===== config.mk =====
export PLATFORM = ihp-sg13g2
export DESIGN_NAME = fir_ntap_stream_flat
export DESIGN_NICKNAME = d
export VERILOG_FILES = /design/src/rtl/fir_ntap_stream_if.sv /design/src/rtl/fir_ntap_stream.sv /design/src/flat_wrapper.sv
export SDC_FILE = /design/constraint.sdc
export NUM_CORES = 1
export LEC_CHECK = 0
export ABC_CLOCK_PERIOD_IN_PS = 6870
export BUFFER_PORTS_ARGS = -buffer_cell sg13g2_buf_2
export CAP_MARGIN = 25
export CORE_MARGIN = 25
export CORE_UTILIZATION = 65
export CTS_CLUSTER_SIZE = 4
export DETAILED_ROUTE_END_ITERATION = 12
export PLACE_DENSITY = 0.81
export SLEW_MARGIN = 0
export SYNTH_ARGS = -nofsm -noshare
export SYNTH_HDL_FRONTEND = slang
export SYNTH_SLANG_ARGS = --single-unit

===== constraint.sdc =====
create_clock -name clk -period 6.87 [get_ports clk]
set_input_delay 1.0305 -clock clk [delete_from_list [all_inputs] [get_ports clk]]
set_output_delay 1.0305 -clock clk [all_outputs]
set_load 0.01 [all_outputs]

===== src/rtl/fir_ntap_stream_if.sv =====
// Stream, coefficient-write and status signals of the N-tap FIR, grouped for port binding.
// The master side drives samples and coefficients; the slave side is the filter.
interface fir_ntap_stream_if #(
    parameter int NTAPS = 4,
    parameter int DW    = 8,
    parameter int CW    = 8,
    parameter int OW    = 16
);
    logic                       in_valid;
    logic signed [DW-1:0]       x_in;
    logic                       flush;
    logic                       coef_we;
    logic [$clog2(NTAPS)-1:0]   coef_addr;
    logic signed [CW-1:0]       coef_data;
    logic signed [OW-1:0]       y_out;
    logic                       out_valid;
    logic                       sat_flag;
    logic                       primed;

    modport master (
        output in_valid, x_in, flush, coef_we, coef_addr, coef_data,
        input  y_out, out_valid, sat_flag, primed
    );

    modport slave (
        input  in_valid, x_in, flush, coef_we, coef_addr, coef_data,
        output y_out, out_valid, sat_flag, primed
    );
endinterface


===== src/rtl/fir_ntap_stream.sv =====
// Direct-form N-tap FIR on a valid-qualified stream with a runtime-writable
// coefficient bank, saturating output, synchronous flush and a primed indicator.
module fir_ntap_stream #(
    parameter int NTAPS = 4,
    parameter int DW    = 8,
    parameter int CW    = 8,
    parameter int OW    = 16
) (
    input  logic              clk,
    input  logic              rst,
    fir_ntap_stream_if.slave  io_bus
);
    localparam int AW     = DW + CW + $clog2(NTAPS);
    localparam int PW     = DW + CW;
    localparam int ADDR_W = $clog2(NTAPS);
    localparam int CNT_W  = $clog2(NTAPS + 1);

    localparam logic signed [AW-1:0] SAT_MAX = {{(AW-OW+1){1'b0}}, {(OW-1){1'b1}}};
    localparam logic signed [AW-1:0] SAT_MIN = {{(AW-OW+1){1'b1}}, {(OW-1){1'b0}}};

    // Full-precision signed product, sign-extended to the accumulator width.
    function automatic logic signed [AW-1:0] mul_ext(input logic signed [DW-1:0] x,
                                                     input logic signed [CW-1:0] h);
        logic [PW-1:0] p;
        p = {{CW{x[DW-1]}}, x} * {{DW{h[CW-1]}}, h};
        return {{(AW-PW){p[PW-1]}}, p};
    endfunction

    // Returns {clipped, value}.
    function automatic logic [OW:0] saturate(input logic signed [AW-1:0] s);
        if (s > SAT_MAX)
            return {1'b1, SAT_MAX[OW-1:0]};
        else if (s < SAT_MIN)
            return {1'b1, SAT_MIN[OW-1:0]};
        else
            return {1'b0, s[OW-1:0]};
    endfunction

    logic signed [DW-1:0] r_tap [NTAPS-1];
    logic signed [CW-1:0] r_h   [NTAPS];
    logic signed [OW-1:0] r_y_p0;
    logic                 r_vld_p0;
    logic                 r_sat_p0;
    logic [CNT_W-1:0]     r_cnt;

    logic signed [AW-1:0] w_sum;
    logic [OW:0]          w_sat;
    logic                 w_coef_wr;

    assign w_coef_wr = io_bus.coef_we &&
                       ({1'b0, io_bus.coef_addr} < (ADDR_W+1)'(NTAPS));

    // x_in is x[n]; r_tap[k-1] holds x[n-k] before this edge's shift.
    always_comb begin
        w_sum = mul_ext(io_bus.x_in, r_h[0]);
        for (int k = 1; k < NTAPS; k++)
            w_sum = w_sum + mul_ext(r_tap[k-1], r_h[k]);
    end

    assign w_sat = saturate(w_sum);

    always_ff @(posedge clk or posedge rst) begin
        if (rst) begin
            for (int k = 0; k < NTAPS; k++)
                r_h[k] <= '0;
        end else if (w_coef_wr) begin
            r_h[io_bus.coef_addr] <= io_bus.coef_data;
        end
    end

    // Stage p0: delay line shift and registered, saturated output.
    always_ff @(posedge clk or posedge rst) begin
        if (rst) begin
            for (int k = 0; k < NTAPS-1; k++)
                r_tap[k] <= '0;
            r_y_p0   <= '0;
            r_vld_p0 <= 1'b0;
            r_sat_p0 <= 1'b0;
            r_cnt    <= '0;
        end else if (io_bus.flush) begin
            for (int k = 0; k < NTAPS-1; k++)
                r_tap[k] <= '0;
            r_y_p0   <= '0;
            r_vld_p0 <= 1'b0;
            r_sat_p0 <= 1'b0;
            r_cnt    <= '0;
        end else if (io_bus.in_valid) begin
            r_tap[0] <= io_bus.x_in;
            for (int k = 1; k < NTAPS-1; k++)
                r_tap[k] <= r_tap[k-1];
            r_y_p0   <= w_sat[OW-1:0];
            r_sat_p0 <= w_sat[OW];
            r_vld_p0 <= 1'b1;
            if (r_cnt != CNT_W'(NTAPS))
                r_cnt <= r_cnt + CNT_W'(1);
        end else begin
            r_vld_p0 <= 1'b0;
        end
    end

    assign io_bus.y_out     = r_y_p0;
    assign io_bus.out_valid = r_vld_p0;
    assign io_bus.sat_flag  = r_sat_p0;
    assign io_bus.primed    = (r_cnt == CNT_W'(NTAPS));
endmodule


===== src/flat_wrapper.sv =====
// flat-port wrapper written by rule: the top's interface ports become plain ports
module fir_ntap_stream_flat 
#(
    parameter int NTAPS = 4,
    parameter int DW    = 8,
    parameter int CW    = 8,
    parameter int OW    = 16
)
  (clk, rst, io_bus_in_valid, io_bus_x_in, io_bus_flush, io_bus_coef_we, io_bus_coef_addr, io_bus_coef_data, io_bus_y_out, io_bus_out_valid, io_bus_sat_flag, io_bus_primed);
  fir_ntap_stream_if #(.NTAPS(NTAPS), .DW(DW), .CW(CW), .OW(OW)) io_bus_i ();
  input  logic clk;
  input  logic rst;
  input wire logic [$bits(io_bus_i.in_valid)-1:0] io_bus_in_valid;
  input wire logic [$bits(io_bus_i.x_in)-1:0] io_bus_x_in;
  input wire logic [$bits(io_bus_i.flush)-1:0] io_bus_flush;
  input wire logic [$bits(io_bus_i.coef_we)-1:0] io_bus_coef_we;
  input wire logic [$bits(io_bus_i.coef_addr)-1:0] io_bus_coef_addr;
  input wire logic [$bits(io_bus_i.coef_data)-1:0] io_bus_coef_data;
  output wire logic [$bits(io_bus_i.y_out)-1:0] io_bus_y_out;
  output wire logic [$bits(io_bus_i.out_valid)-1:0] io_bus_out_valid;
  output wire logic [$bits(io_bus_i.sat_flag)-1:0] io_bus_sat_flag;
  output wire logic [$bits(io_bus_i.primed)-1:0] io_bus_primed;
  assign io_bus_i.in_valid = io_bus_in_valid;
  assign io_bus_i.x_in = io_bus_x_in;
  assign io_bus_i.flush = io_bus_flush;
  assign io_bus_i.coef_we = io_bus_coef_we;
  assign io_bus_i.coef_addr = io_bus_coef_addr;
  assign io_bus_i.coef_data = io_bus_coef_data;
  assign io_bus_y_out = io_bus_i.y_out;
  assign io_bus_out_valid = io_bus_i.out_valid;
  assign io_bus_sat_flag = io_bus_i.sat_flag;
  assign io_bus_primed = io_bus_i.primed;
  fir_ntap_stream #(.NTAPS(NTAPS), .DW(DW), .CW(CW), .OW(OW)) u_core (.clk(clk), .rst(rst), .io_bus(io_bus_i));
endmodule

Word-level counts from Yosys, hierarchy flattened
Index checks and enable logic that the tools add are counted.
- add/sub/neg operators: 4
- $mul: 4
- magnitude comparators: 4
- equal/unequal tests: 2
- multiplexer cells: 16
- bitwise logic cells: 1
- reduce and logical (&&, ||, !) cells: 4
- operators by type and width (kind ; count):
    multiplier 8 x 8 -> 16 bit ; 4
    two-way mux 24 bit ; 2
    two-way mux 17 bit ; 2
    bitwise mux 32 bit ; 1
    two-way mux 16 bit ; 2
    adder 17 x 16 -> 18 bit ; 1
    adder 18 x 16 -> 18 bit ; 1
    greater-than comparator 18 x 16 -> 1 bit, second input constant ; 1
    less-than comparator 18 x 16 -> 1 bit, second input constant ; 1
    adder 16 x 16 -> 17 bit ; 1
    demux 8 bit (select 2 bit) ; 1
    two-way mux 3 bit ; 3
    two-way mux 8 bit ; 1
    two-way mux 1 bit ; 4
    nonzero test 2 bit ; 2
    adder 3 x 1 -> 3 bit, second input constant ; 1
    equality test 3 bit, second input constant ; 1
    >= comparator 3 bit, second input constant ; 1
    less-than comparator 3 x 1 -> 1 bit, second input constant ; 1
    inequality test 3 bit, second input constant ; 1
    NOT 2 -> 3 bit ; 1
    AND reduction 2 bit ; 1
    logical AND 1 bit ; 1
- register bits after elaboration: 77
- input port bits: 23
- output and inout bits: 19
- word-level logic and storage cells: 46

Depth between registers and ports, before layout
Gate-level depths: netlist of the first run.
- depth after elaboration: 9
- depth in mapped cells: 37

Worst setup path after synthesis of the first run
OpenSTA, ideal clock, no wires.
- path type: input port to flip-flop
- start point: input io_bus_x_in[0]
- end point: register u_core.r_y_p0[0] (netlist: u_core.io_bus.y_out[0])
- library setup time: 0.126 ns
- arrival time: 4.643 ns
- path slack: 2.101 ns
- cell stages on the path: 33
- buffers on the path: 8
- path through: buf_2 -> nand2b_1 -> buf_1 -> xnor2_1 -> xnor2_1 -> xnor2_1 -> or3_1 -> buf_2 -> and2_1 -> a221oi_1 -> nand4_1 -> buf_2 -> o21ai_1 -> a221oi_1 -> buf_1 -> and2_1 -> a221oi_1 -> xor2_1 -> xor2_1 -> xnor2_1 -> nand2_2 -> a221oi_1 -> or4_2 -> a21oi_2 -> a221oi_1 -> a21o_2 -> buf_8 -> and4_1 -> o21ai_1 -> nand3_1 -> buf_4 -> buf_16 -> o21ai_1
- cells in the longest elaborated chain, start to end: 9
- elaborated cells between the ends (all ways): 10
- ends and longest elaborated chain (item ; RTL line ; source):
    start, declared ; flat_wrapper.sv:14 ; input wire logic [$bits(io_bus_i.x_in)-1:0] io_bus_x_in;
    multiplier 8 x 8 -> 16 bit * ; fir_ntap_stream.sv:25 ; p = {{CW{x[DW-1]}}, x} * {{DW{h[CW-1]}}, h};
    adder 16 x 16 -> 17 bit * ; fir_ntap_stream.sv:57 ; w_sum = w_sum + mul_ext(r_tap[k-1], r_h[k]);
    adder 17 x 16 -> 18 bit * ; fir_ntap_stream.sv:57 ;
    adder 18 x 16 -> 18 bit * ; fir_ntap_stream.sv:57 ;
    less-than comparator 18 x 16 -> 1 bit ; fir_ntap_stream.sv:33 ; else if (s < SAT_MIN)
    two-way mux 17 bit ; fir_ntap_stream.sv:33 ;
    two-way mux 17 bit * ; fir_ntap_stream.sv:31 ; if (s > SAT_MAX)
    two-way mux 16 bit * ; fir_ntap_stream.sv:87 ; end else if (io_bus.in_valid) begin
    two-way mux 16 bit * ; fir_ntap_stream.sv:80 ; end else if (io_bus.flush) begin
    end signal, assigned ; fir_ntap_stream.sv:91 ; r_y_p0 <= w_sat[OW-1:0];
    end, declared ; fir_ntap_stream.sv:41 ; logic signed [OW-1:0] r_y_p0;
Every way passes the cells marked *; elsewhere a longest branch is shown, timed or not. The select of a mux whose other input is x is not followed.
A chain may end at the register's enable or synchronous reset.

Worst setup path after layout of the first run
- start point: input io_bus_x_in[3]
- end point: register u_core.r_y_p0[3] (netlist: u_core.io_bus.y_out[3])
The elaborated chain is that of the path after synthesis.

==> results, run 1 <==
- The number of distinct library cell variants in the gate-level netlist after synthesis is 40.
- The critical path class is primary input to flip-flop.
- The design draws 7.51 mW.
- The compound-cell area share of the yosys netlist is 0.226.
- Clock tree synthesis inserted a total of 17 buffers.
- The count of nets left with antenna violations once routing finished came out at 0.
- The switching fraction of total power is 0.538.
- The total via count in the routed design is 23400.
- The vertical die dimension is 293 um.
- The starting density of the core is 0.666.
- At the end of the flow, the number of nets in the layout was 3319.
- The cell that appears most often on the critical path is sg13g2_a221oi_1.
- At the worst endpoint, the required time is 7.05 ns.
- Clock-pin slew was measured on the worst setup and hold paths at 0.03 ns.
- The leakage power of the design is 1470 nW.
- Port buffering added 41 buffers.
- The flow ran to the end, but the final reports show violations.
- The number of endpoints failing setup at the final stage is 0.
- Summing all non-filler instances in the final layout gives an area of 36900 um2.
- The insertion delay to the later sink of the worst-skew pair is 0.31 ns.
- For this run, the register share of the synthesized area comes to 0.0980.
- Setup repair after global routing left no endpoint under its margin.
- The cell taking the most area after synthesis is sg13g2_xnor2_1.
- The synthesized netlist occupies a cell area of 38500 um2.
- Of the total synthesized cell area, the portion taken by AND, OR, NAND and NOR gates is 0.314.
- The max-fanout violation count came to 1.
- The library cell contributing the largest single delay on the critical path is sg13g2_nand4_1.
- The final wirelength is 85.2 mm.
- The H-tree depth reported by CTS is 4.
- The average instance in the mapped netlist occupies 11.3 um2.
- After synthesis, the largest family of logic cells by area is simple AND/OR/NAND/NOR gates.
- The peak clock frequency supported by timing is 176 MHz.
- The number of placed cells counting well taps is 3277.
- The core footprint is 57800 um2.
- The most frequently used cell type in the post-synthesis netlist is sg13g2_nand2_1.
- Entering global routing, the biggest net connects 17 pins.
- The worst setup path is captured at a flip-flop.
- The overall overflow remaining after global route is 0.
- The fraction of final layout cells with drive strength greater than 1 is 0.0264.
- The share of total power in combinational logic is 0.820.
- Internal power comes to 3.47 mW.
- The routability-driven placement congestion ratio is 0.530.
- The total negative slack for setup checks is 0 ns.
- The tree is rooted in a sg13g2_buf_8.
- The kind of cell with the highest combined delay along the critical path is compound AO/OA/AOI/OAI gates.
- The kind of path behind the tightest hold check is flip-flop to flip-flop.
- The count of boundary I/O pins is 42.
- The analysis attributes to net switching a power of 4.04 mW.
- The worst-case vdd ir drop is 13400 uV.
- Data arrives at the worst endpoint at 5.86 ns.
- In this run the worst path has a maximum fanout of 8.
- The post-CTS setup buffer count is 0.
- The final reports fail on fanout limit.
- For this run, the number of Yosys warnings is 1.
- Power spread over the standard cell area amounts to 204 nW/um2.
- TritonCTS built the clock tree.
- For this run, the slowest stage of the critical path takes 0.36 ns.
- The repair_antennas step left the layout with diodes totalling 0.
- When the netlist entered floorplanning its net count stood at 3421.
- Across the run, the number of max-cap violations was 0.
- Dividing the detail-routed via count by the number of cells gives 7.08.
- The number of iterations in the first detailed-routing pass is 5.
- The final number of hold-violating endpoints was 0.
- Compared with the post-synthesis result, the final layout area differs by -4.26%.
- Ranked by total cell area, the synthesized netlist is headed by sg13g2_xnor2_1, sg13g2_dfrbpq_1, sg13g2_nand2_1.
- Of the total synthesized cell area, the portion taken by XOR and XNOR cells is 0.206.
- Counting along the longest clock path gives a buffer depth of 2.
- In the routed design, unresolved DRC markers number 0.
- The synthesized design contains 77 register bits.
- The share of the synthesized area in the top cell type is 0.149.
- After technology mapping, the gate count stands at 3398.
- The final cell count without fillers is 3297.
- The post-placement worst setup slack is 1.07 ns.
- The sequential power share is 0.111.
- Once placement finished, the instance area stood at 36100 um2.
- Once routing completed, OpenROAD measured the worst setup slack at 1.19 ns.
- The first routing iteration left 2190 violations.
- For this run, the share of the core covered by cells in the final layout is 0.637.
- The relative slew slack is 0.733.
- The setup check on the worst reg-to-reg path leaves a slack of 1.47 ns.
- The count of fill cells added during filler insertion is 3221.
- The number of buffers and inverters on the critical path is 4.
- Dividing the final minimum period by the clock period gives 0.827.
- The via count of the first global-routing pass is 20600.
- The floorplan step set the die width to 293 um.
- Clock tree synthesis found a total of 77 sinks.
- After layout, the minimum clock period comes to 5.68 ns.
- The share of synthesized area spent on multiplexers is 0.0306.
- The initial antenna violation count came to 0.
- Of the total power, the clock network draws 0.069.
- Dividing the detail-routed wire length by the instance count gives 25.8 um.
- The overall global routing resource usage is 0.127.
- After legalization and detailed placement, the total HPWL measured 71.1 mm.
- The post-cts gate resize count is 0.
- The first global-routing pass estimated 133 mm of wire.
- The die covers 86100 um2.
- The dominant synthesized flop cell is sg13g2_dfrbpq_1.
- The flow inserted 0 tap cells.
- The max-slew violation count is 0.
- The number of hold buffers added after CTS was 0.
- Sorting the synthesized cells by how often they occur yields sg13g2_nand2_1, sg13g2_xnor2_1, sg13g2_o21ai_1, sg13g2_a21oi_1, sg13g2_nor2_1.
- On the final layout, the worst clock skew is 0.0130 ns.
- STA classifies the critical path startpoint as a primary input.
- Row generation in the floorplan step produced 63 rows.
- The minimum hold slack is 0.335 ns.
- The actual slew at the worst max-slew pin is 0.671 ns.
area by class of cell:
class / count / area, um2 / share of cell area
Multi-Input combinational cell: 2854 / 29900 / 0.811
Clock inverter: 3 / 16.3 / 0.000443
Clock buffer: 17 / 749 / 0.0203
Inverter: 80 / 437 / 0.0119
Timing Repair Buffer: 266 / 2000 / 0.0544
Sequential cell: 77 / 3770 / 0.102
registers in the layout, summed over array words and instances (netlist names):
register,cells
u_core.io_bus.y_out,16
u_core.r_tap,24
u_core.io_bus.sat_flag,1
u_core.r_h,32
u_core.io_bus.out_valid,1
u_core.r_cnt,3
cells by family after synthesis:
kind of cell / after synthesis
compound gates: 859
xor+xnor: 546
buf+inv: 467
flops: 77
mux: 65
simple gates: 1384
power by group through the flow:
stage	registers [mW]	logic (mW)	clock network [mW]
floorplan	0.807	5.48	0
global placement	0.834	5.72	0
detailed placement	0.836	5.99	0
CTS	0.831	6.03	0.524
global route	0.840	6.78	0.544
finish	0.833	6.15	0.519
worst reg2reg max path: cells and delay by family (launching register included):
| kind | cells | stage delay, ns |
|---|---|---|
| compound gates | 12 | 1.88 |
| xor+xnor | 8 | 1.50 |
| buf+inv | 5 | 0.89 |
| flops | 1 | 0.28 |
| simple gates | 5 | 0.69 |
per-layer routing:
metal / GRT usage / vias up / wire length [um]
Metal5: 0 / - / 157
Metal1: - / 11300 / -
Metal3: 0.181 / 1342 / 34400
Metal4: 0.0137 / 21 / 9000
Metal2: 0.330 / 10700 / 41600
placed cells by master (no fill, tap or decap):
master / Yosys / final
sg13g2_a21oi_1: 264 / 264
sg13g2_nor2_1: 215 / 215
sg13g2_o21ai_1: 323 / 323
sg13g2_buf_2: 98 / 41
sg13g2_nand2_1: 428 / 428
sg13g2_nor2b_2: 1 / 1
sg13g2_inv_1: 79 / 82
sg13g2_or4_2: 1 / 1
sg13g2_nor3_2: 2 / 2
sg13g2_nand4_1: 69 / 69
sg13g2_a21o_2: 1 / 1
sg13g2_and3_2: 1 / 1
sg13g2_and2_1: 99 / 99
sg13g2_nor2b_1: 41 / 41
sg13g2_nand2b_1: 117 / 117
sg13g2_buf_16: 2 / 16
sg13g2_nor4_1: 16 / 16
sg13g2_buf_1: 170 / 225
sg13g2_or3_1: 33 / 33
sg13g2_nor2_2: 5 / 5
sg13g2_nor3_1: 74 / 74
sg13g2_a221oi_1: 45 / 45
sg13g2_or2_1: 69 / 69
sg13g2_dfrbpq_1: 77 / 77
sg13g2_and4_1: 19 / 19
sg13g2_nor4_2: 2 / 2
sg13g2_nand2_2: 8 / 8
sg13g2_nand3b_1: 21 / 21
sg13g2_a22oi_1: 105 / 105
sg13g2_buf_8: 55 / 1
sg13g2_a21oi_2: 7 / 7
sg13g2_xnor2_1: 395 / 395
sg13g2_a21o_1: 114 / 114
sg13g2_nand3_1: 120 / 120
sg13g2_mux2_1: 65 / 65
sg13g2_and3_1: 38 / 38
sg13g2_or4_1: 5 / 5
sg13g2_inv_2: 1 / 1
sg13g2_xor2_1: 151 / 151
path summary, 6_finish.rpt:
path	depth (start not counted)	end	startpoint
worst max-delay path	29	u_core.io_bus.y_out[3]	io_bus_x_in[3]
worst min-delay path	2	u_core.io_bus.sat_flag	u_core.io_bus.sat_flag
worst max register to register	30	u_core.io_bus.y_out[3]	u_core.r_tap[21]
worst min register to register	2	u_core.io_bus.sat_flag	u_core.io_bus.sat_flag
max in group asynchronous	5	u_core.r_tap[19]	rst
min in group asynchronous	2	u_core.io_bus.y_out[3]	rst
Power figures use the tool's default switching activity.
==> run 2: changes to the inputs <==
--- a/config.mk
+++ b/config.mk
@@ -5,14 +5,14 @@
 export SDC_FILE = /design/constraint.sdc
 export NUM_CORES = 1
 export LEC_CHECK = 0
-export ABC_CLOCK_PERIOD_IN_PS = 6870
+export ABC_CLOCK_PERIOD_IN_PS = 4700
 export BUFFER_PORTS_ARGS = -buffer_cell sg13g2_buf_2
 export CAP_MARGIN = 25
 export CORE_MARGIN = 25
-export CORE_UTILIZATION = 65
+export CORE_UTILIZATION = 61
 export CTS_CLUSTER_SIZE = 4
 export DETAILED_ROUTE_END_ITERATION = 12
-export PLACE_DENSITY = 0.81
+export PLACE_DENSITY = 0.8
 export SLEW_MARGIN = 0
 export SYNTH_ARGS = -nofsm -noshare
 export SYNTH_HDL_FRONTEND = slang
==> constraint.sdc (replaced) <==
create_clock -name clk -period 4.7 [get_ports clk]
set_input_delay 0.705 -clock clk [delete_from_list [all_inputs] [get_ports clk]]
set_output_delay 0.705 -clock clk [all_outputs]
set_load 0.01 [all_outputs]
==> run 2 against run 1 <==
Effect of this change: largest cell class unchanged; core utilization decreased by 1.0 points; register-to-register slack got worse by 1.3 ns; critical path type unchanged; cell area increased by 6.4%; critical endpoint is now u_core.io_bus.y_out[7]; the flow still finishes with violations (fanout limit).
==> results, run 2 (synthesized netlist as in run 1, its figures left out) <==
- The flow ran to the end, but the final reports show violations.
- The final reports fail on fanout limit.
- The overall global routing resource usage came to 0.122 (-0.00484).
- The number of nets with antenna violations after routing is 0 (unchanged).
- The initial antenna violation count is 0 (unchanged).
- The number of sinks driven by the clock tree is 77 (unchanged).
- The DRC violation count after routing is 0 (unchanged).
- The wire length of the first global-routing pass is 135 mm (+1.8%).
- The hold-critical path depth came to 2 (unchanged).
- The leakage power of the design is 1650 nW (+12%).
- The minimum hold slack is 0.329 ns (-0.00655 ns).
- The via density per instance is 6.94 (-2.0%).
- The number of standard-cell rows in the floorplan is 66 (+4.8%).
- The post-route cell area is 39200 um2 (+6.4%).
- The insertion delay to the later sink of the worst-skew pair is 0.30 ns (about the same).
- In this run the critical register-to-register path is captured at u_core.io_bus.y_out[7].
- STA classifies the critical path startpoint as a primary input.
- The vertical die dimension is 301 um (+2.7%).
- The HPWL reported at the end of detailed placement is 72.0 mm (+1.3%).
- The worst setup path is captured at a flip-flop.
- The clock skew after layout is 0.00488 ns (-0.00811 ns).
- The number of DRC violations after detailed-routing iteration 0 was 2277 (+4.0%).
- The area enclosed by the die boundary is 90700 um2 (+5.4%).
- The number of nets at the end of the flow is 3555 (+7.1%).
- The number of tap instances came to 0 (unchanged).
- The power per cell area is 313 nW/um2 (+54%).
- The overall overflow remaining after global route came to 0 (unchanged).
- The routability-driven placement congestion ratio is 0.537 (+1.4%).
- The number of placed cells counting well taps is 3368 (+2.8%).
- The max-slew violation count is 0 (unchanged).
- The overall power consumption is 12.3 mW (+64%).
- The final number of hold-violating endpoints is 0 (unchanged).
- The clock tree from TritonCTS is done.
- The final setup slack of the worst path is 0.170 ns (-1.02 ns).
- The required time at the endpoint of the critical path is 4.87 ns (-2.18 ns).
- The register clock-pin slew on the reported worst setup and hold paths is 0.03 ns (about the same).
- The core occupancy in the finished layout is 0.627 (-0.0101).
- The count of boundary I/O pins was 42 (unchanged).
- The via count of the first global-routing pass is 21300 (+3.5%).
- The worst-case vdd ir drop is 22000 uV (+63%).
- The largest net degree at the start of global routing came to 17 (unchanged).
- The peak clock frequency supported by timing is 221 MHz.
- More flip-flops sit in one register than any other, and that register is u_core.r_h.
- The area growth from synthesis to layout is 1.82%.
- The post-placement worst setup slack is -0.118 ns (-1.19 ns).
- The final wirelength is 88.6 mm (+4.0%).
- The top fanout value on the critical path is 8 (unchanged).
- The worst register-to-register path begins at u_core.r_h[9].
- The antenna diode instance count is 0 (unchanged).
- The number of max-capacitance violations reported is 0 (unchanged).
- The top cell types in the final layout, fill and taps aside, are sg13g2_nand2_1, sg13g2_xnor2_1, sg13g2_buf_1.
- The arrival time at the worst endpoint is 4.70 ns (-1.16 ns).
- The total of hold buffers inserted after clock tree synthesis is 0 (unchanged).
- The number of flip-flops under the largest register name is 32 (unchanged).
- The total negative slack for setup checks is 0 ns (unchanged).
- The relative slew slack is 0.783 (+0.0507).
- In the finished design, the share of the clock period the worst path needs comes to 0.964.
- The actual slew at the worst max-slew pin was 0.543 ns (-0.127 ns).
- The H-tree depth reported by CTS was 4 (unchanged).
- The final cell count without fillers is 3533 (+7.2%).
- The kind of path behind the tightest hold check is flip-flop to flip-flop.
- The core footprint is 62500 um2 (+8.1%).
- The max-fanout violation count came to 1 (unchanged).
- The number of buffers created by CTS is 17 (unchanged).
- The total via count in the routed design is 24500 (+5.0%).
- The slack of the worst reg-to-reg path came to 0.18 ns (-1.29 ns).
- The beginning of the worst hold path is u_core.io_bus.sat_flag.
- The number of port buffers is 41 (unchanged).
- The critical path class is primary input to flip-flop.
- The cell sitting at the root of the clock tree is a sg13g2_buf_8.
- The number of endpoints failing setup at the final stage is 0 (unchanged).
- The number of buffers on the longest clock path is 2 (unchanged).
- Subtracting the final worst setup slack from the clock period gives 4.53 ns.
- The wire length per cell after detailed routing is 25.1 um (-2.9%).
- The leading cell type in the layout, fill and taps excluded is sg13g2_nand2_1.
- The total placed instance area was 36900 um2 (+2.1%).
- The number of iterations in the first detailed-routing pass is 5 (unchanged).
- The length in cells of the worst reg-to-reg path is 28 (-6.7%).
- The count of fill cells added during filler insertion came to 3451 (+7.1%).
- The horizontal die dimension is 301 um (+2.7%).
- The fraction of final layout cells with drive strength greater than 1 was 0.0676 (+0.0413).
- The starting density of the core is 0.616 (-0.0497).
- The destination of the worst hold path is u_core.io_bus.sat_flag.
-- run 2: timing repair --
action	CTS	global route
resized for setup	1	88
pin swaps	6	112
endpoints found under the setup margin	16	17
setup buffers	8	137
-- run 2: worst max-delay path: stages --
cell and delay (ns):
sg13g2_buf_2 0.10, sg13g2_buf_1 0.17, sg13g2_nand4_1 0.18, sg13g2_a21oi_2 0.16
sg13g2_xor2_1 0.15, sg13g2_xnor2_1 0.14, sg13g2_xnor2_1 0.14, sg13g2_xnor2_1 0.17
sg13g2_xnor2_1 0.18, sg13g2_xnor2_1 0.18, sg13g2_xor2_1 0.15, sg13g2_xnor2_1 0.18
sg13g2_xnor2_1 0.18, sg13g2_and4_1 0.17, sg13g2_or4_1 0.12, sg13g2_a22oi_1 0.16
sg13g2_nor3_2 0.18, sg13g2_nor3_1 0.08, sg13g2_or4_2 0.26, sg13g2_a21oi_2 0.13
sg13g2_nand2_1 0.11, sg13g2_a21o_1 0.17, sg13g2_and4_1 0.10, sg13g2_o21ai_1 0.11
sg13g2_nand3_1 0.11, sg13g2_buf_2 0.14, sg13g2_o21ai_1 0.09
-- run 2: worst max path at each step --
stage | from | slack [ns] | cells after the start | to
final | io_bus_x_in[1] | 0.17 | 27 | u_core.io_bus.y_out[7]
after detailed placement | io_bus_x_in[1] | -0.12 | 27 | u_core.io_bus.y_out[9]
after global placement | io_bus_x_in[4] | 0.04 | 28 | u_core.io_bus.y_out[11]
after CTS | u_core.r_h[18] | 0.006 | 25 | u_core.io_bus.y_out[9]
after global routing | u_core.r_tap[20] | -0.14 | 32 | u_core.io_bus.y_out[2]
after floorplan | io_bus_x_in[0] | 0.26 | 33 | u_core.io_bus.y_out[0]
-- run 2: final cells by class --
type / count / area [um2] / area share
Sequential cell: 77 / 3790 / 0.0967
Timing Repair Buffer: 502 / 4110 / 0.105
Inverter: 80 / 437 / 0.0112
Clock inverter: 3 / 16.3 / 0.000417
Multi-Input combinational cell: 2854 / 30100 / 0.768
Clock buffer: 17 / 749 / 0.0191
-- run 2: routing by layer --
metal,routed length [um],GRT usage,share of wire
Metal5,368,0.000611,0.0042
Metal2,43200,0.318,0.49
Metal4,10200,0.0137,0.11
Metal3,34900,0.172,0.39
-- run 2: report_power, final --
| part | switching (mW) | internal [mW] |
|---|---|---|
| registers | 0.0985 | 1.14 |
| logic | 5.94 | 4.36 |
| clock network | 0.234 | 0.511 |
==> run 3: changes to the inputs <==
--- a/config.mk
+++ b/config.mk
@@ -6,12 +6,12 @@
 export NUM_CORES = 1
 export LEC_CHECK = 0
 export ABC_CLOCK_PERIOD_IN_PS = 4700
-export BUFFER_PORTS_ARGS = -buffer_cell sg13g2_buf_2
 export CAP_MARGIN = 25
 export CORE_MARGIN = 25
-export CORE_UTILIZATION = 61
+export CORE_UTILIZATION = 62
 export CTS_CLUSTER_SIZE = 4
 export DETAILED_ROUTE_END_ITERATION = 12
+export DONT_BUFFER_PORTS = 1
 export PLACE_DENSITY = 0.8
 export SLEW_MARGIN = 0
 export SYNTH_ARGS = -nofsm -noshare
==> run 3 against run 2 <==
Effect of this change: sequential power about the same; highest routed layer unchanged; largest power group unchanged; critical path depth unchanged; power down 0.94%; via count down 0.39%; setup slack worse by 0.036 ns; the flow still finishes with violations (fanout limit); critical endpoint unchanged.
==> results, run 3 (synthesized netlist as in run 1, its figures left out) <==
- The worst-case vdd ir drop is 10700 uV (-51%).
- The max-slew violation count came to 0 (unchanged).
- The post-placement worst setup slack is -0.0850 ns (+0.0331 ns).
- The actual slew at the worst max-slew pin is 0.565 ns (+0.0219 ns).
- The wire length of the first global-routing pass came to 133 mm (-1.8%).
- The via density per instance is 7.03 (+1.2%).
- The number of standard-cell rows in the floorplan came to 65 (-1.5%).
- The count of boundary I/O pins was 42 (unchanged).
- The leakage power of the design is 1580 nW (-4.4%).
- The max-fanout violation count came to 1 (unchanged).
- The initial antenna violation count came to 0 (unchanged).
- The number of tap instances came to 0 (unchanged).
- The total placed instance area is 36100 um2 (-2.2%).
- The register with the most flip-flops in the final layout is u_core.r_h.
- In this run the critical register-to-register path is launched from u_core.r_h[27].
- The worst setup path is launched from a primary input.
- The top fanout value on the critical path is 25 (+17).
- The kind of path behind the tightest hold check is flip-flop to flip-flop.
- The DRC violation count after routing was 0 (unchanged).
- The largest net degree at the start of global routing came to 57 (+40).
- The total via count in the routed design is 24400 (-0.39%).
- The multi-input gate area in the final layout is 30100 um2 (about the same).
- The worst stage delay on the critical path is 0.28 ns (+0.02 ns).
- The H-tree depth reported by CTS is 4 (unchanged).
- The overall power consumption is 12.2 mW (-0.94%).
- The overall global routing resource usage came to 0.121 (-0.00101).
- The post-route cell area came to 38800 um2 (-0.97%).
- The register clock-pin slew on the reported worst setup and hold paths is 0.03 ns (about the same).
- The number of port buffers is 0 (-100%).
- The power per cell area is 313 nW/um2 (about the same).
- The arrival time at the worst endpoint is 4.74 ns (+0.04 ns).
- The library cell contributing the largest single delay on the critical path is sg13g2_xnor2_1.
- The number of max-capacitance violations reported is 0 (unchanged).
- The flow ran to the end, but the final reports show violations.
- The clock skew after layout was 0.0117 ns (+0.00684 ns).
- The relative slew slack is 0.775 (-0.00874).
- The sequential cell area in the final layout is 3800 um2 (+0.29%).
- STA classifies the critical path endpoint as a flip-flop.
- The starting density of the core is 0.630 (+0.0143).
- The antenna diode instance count is 0 (unchanged).
- The number of sinks driven by the clock tree was 77 (unchanged).
- The number of nets at the end of the flow is 3499 (-1.6%).
- The horizontal die dimension was 299 um (-0.68%).
- The insertion delay to the later sink of the worst-skew pair was 0.31 ns (about the same).
- CTS placed an instance of sg13g2_buf_8 at the clock tree root.
- The final number of hold-violating endpoints is 0 (unchanged).
- The minimum hold slack was 0.342 ns (+0.0139 ns).
- The area growth from synthesis to layout is 0.839%.
- The number of placed cells counting well taps is 3268 (-3.0%).
- The peak clock frequency supported by timing came to 219 MHz (-0.78%).
- The critical path is of the primary input to flip-flop type.
- The routability-driven placement congestion ratio is 0.527 (-1.8%).
- The total of hold buffers inserted after clock tree synthesis is 0 (unchanged).
- The vertical die dimension is 299 um (-0.68%).
- The cell repeated most along the worst path is sg13g2_xnor2_1.
- The final wirelength came to 89.0 mm (+0.41%).
- The fraction of final layout cells with drive strength greater than 1 is 0.0644 (-0.00322).
- The final setup slack of the worst path came to 0.134 ns (-0.0358 ns).
- The number of buffers created by CTS was 17 (unchanged).
- The wire length per cell after detailed routing is 25.6 um (+2.0%).
- The number of iterations in the first detailed-routing pass is 5 (unchanged).
- The beginning of the worst hold path is u_core.r_h[30].
- The number of buffers on the longest clock path was 2 (unchanged).
- The number of DRC violations after detailed-routing iteration 0 is 2257 (-0.88%).
- The core occupancy in the finished layout was 0.635 (+0.00836).
- In this run the worst setup path begins at io_bus_x_in[5].
- The clock tree from TritonCTS is done.
- The final cell count without fillers is 3477 (-1.6%).
- The number of flip-flops under the largest register name is 32 (unchanged).
- The HPWL reported at the end of detailed placement is 70.7 mm (-1.8%).
- The core footprint is 61100 um2 (-2.3%).
- The overall overflow remaining after global route is 0 (unchanged).
- The final cycle utilization of the critical path is 0.972 (+0.00761).
- The area enclosed by the die boundary is 89500 um2 (-1.3%).
- The total negative slack for setup checks came to 0 ns (unchanged).
- The final reports fail on fanout limit.
- The number of endpoints failing setup at the final stage is 0 (unchanged).
- The count of fill cells added during filler insertion is 3356 (-2.8%).
- The required time at the endpoint of the critical path came to 4.87 ns (about the same).
- The leading cell type in the layout, fill and taps excluded is sg13g2_nand2_1.
- The minimum clock period was 4.57 ns (+0.0358 ns).
- The via count of the first global-routing pass is 20700 (-2.9%).
- The number of nets with antenna violations after routing is 0 (unchanged).
- In the layout the commonest cells are sg13g2_nand2_1, sg13g2_xnor2_1, sg13g2_buf_1.
## run 3: repair_timing
action | CTS | global route
resized for setup | 0 | 110
setup buffers | 2 | 187
hold endpoints to repair | 0 | 0
pin swaps | 1 | 156
endpoints found under the setup margin | 8 | 17
## run 3: worst paths after layout
| check | to | slack [ns] | cells past startpoint |
|---|---|---|---|
| setup / recovery | u_core.io_bus.y_out[7] | 0.13 | 27 |
| hold / removal | u_core.r_h[30] | 0.34 | 1 |
| setup reg to reg | u_core.io_bus.y_out[7] | 0.15 | 28 |
| hold reg to reg | u_core.r_h[30] | 0.34 | 1 |
| max in group asynchronous | u_core.r_h[30] | 2.93 | 5 |
| min in group asynchronous | u_core.io_bus.y_out[4] | 0.63 | 1 |
## run 3: power by group
part / switching (mW) / internal, mW
Sequential: 0.108 / 1.14
Combinational: 5.87 / 4.28
Clock: 0.249 / 0.512
Total: 6.23 / 5.93
## run 3: final cells by class
type | count | area share
Timing Repair Buffer | 446 | 0.0956
Multi-Input combinational cell | 2854 | 0.776
Clock inverter | 3 | 0.000421
Clock buffer | 17 | 0.0193
Inverter | 80 | 0.0113
Sequential cell | 77 | 0.0979
## run 3: critical path: cells and delay by family
family | cells | cell delay, ns
simple gates | 4 | 0.42
xor+xnor | 9 | 1.65
buf+inv | 2 | 0.27
compound gates | 12 | 1.67
## run 3: layer usage
metal / global-route usage / routed length, um
Metal5: 0 / 164
Metal4: 0.0130 / 10700
Metal3: 0.175 / 35400
Metal2: 0.312 / 42700
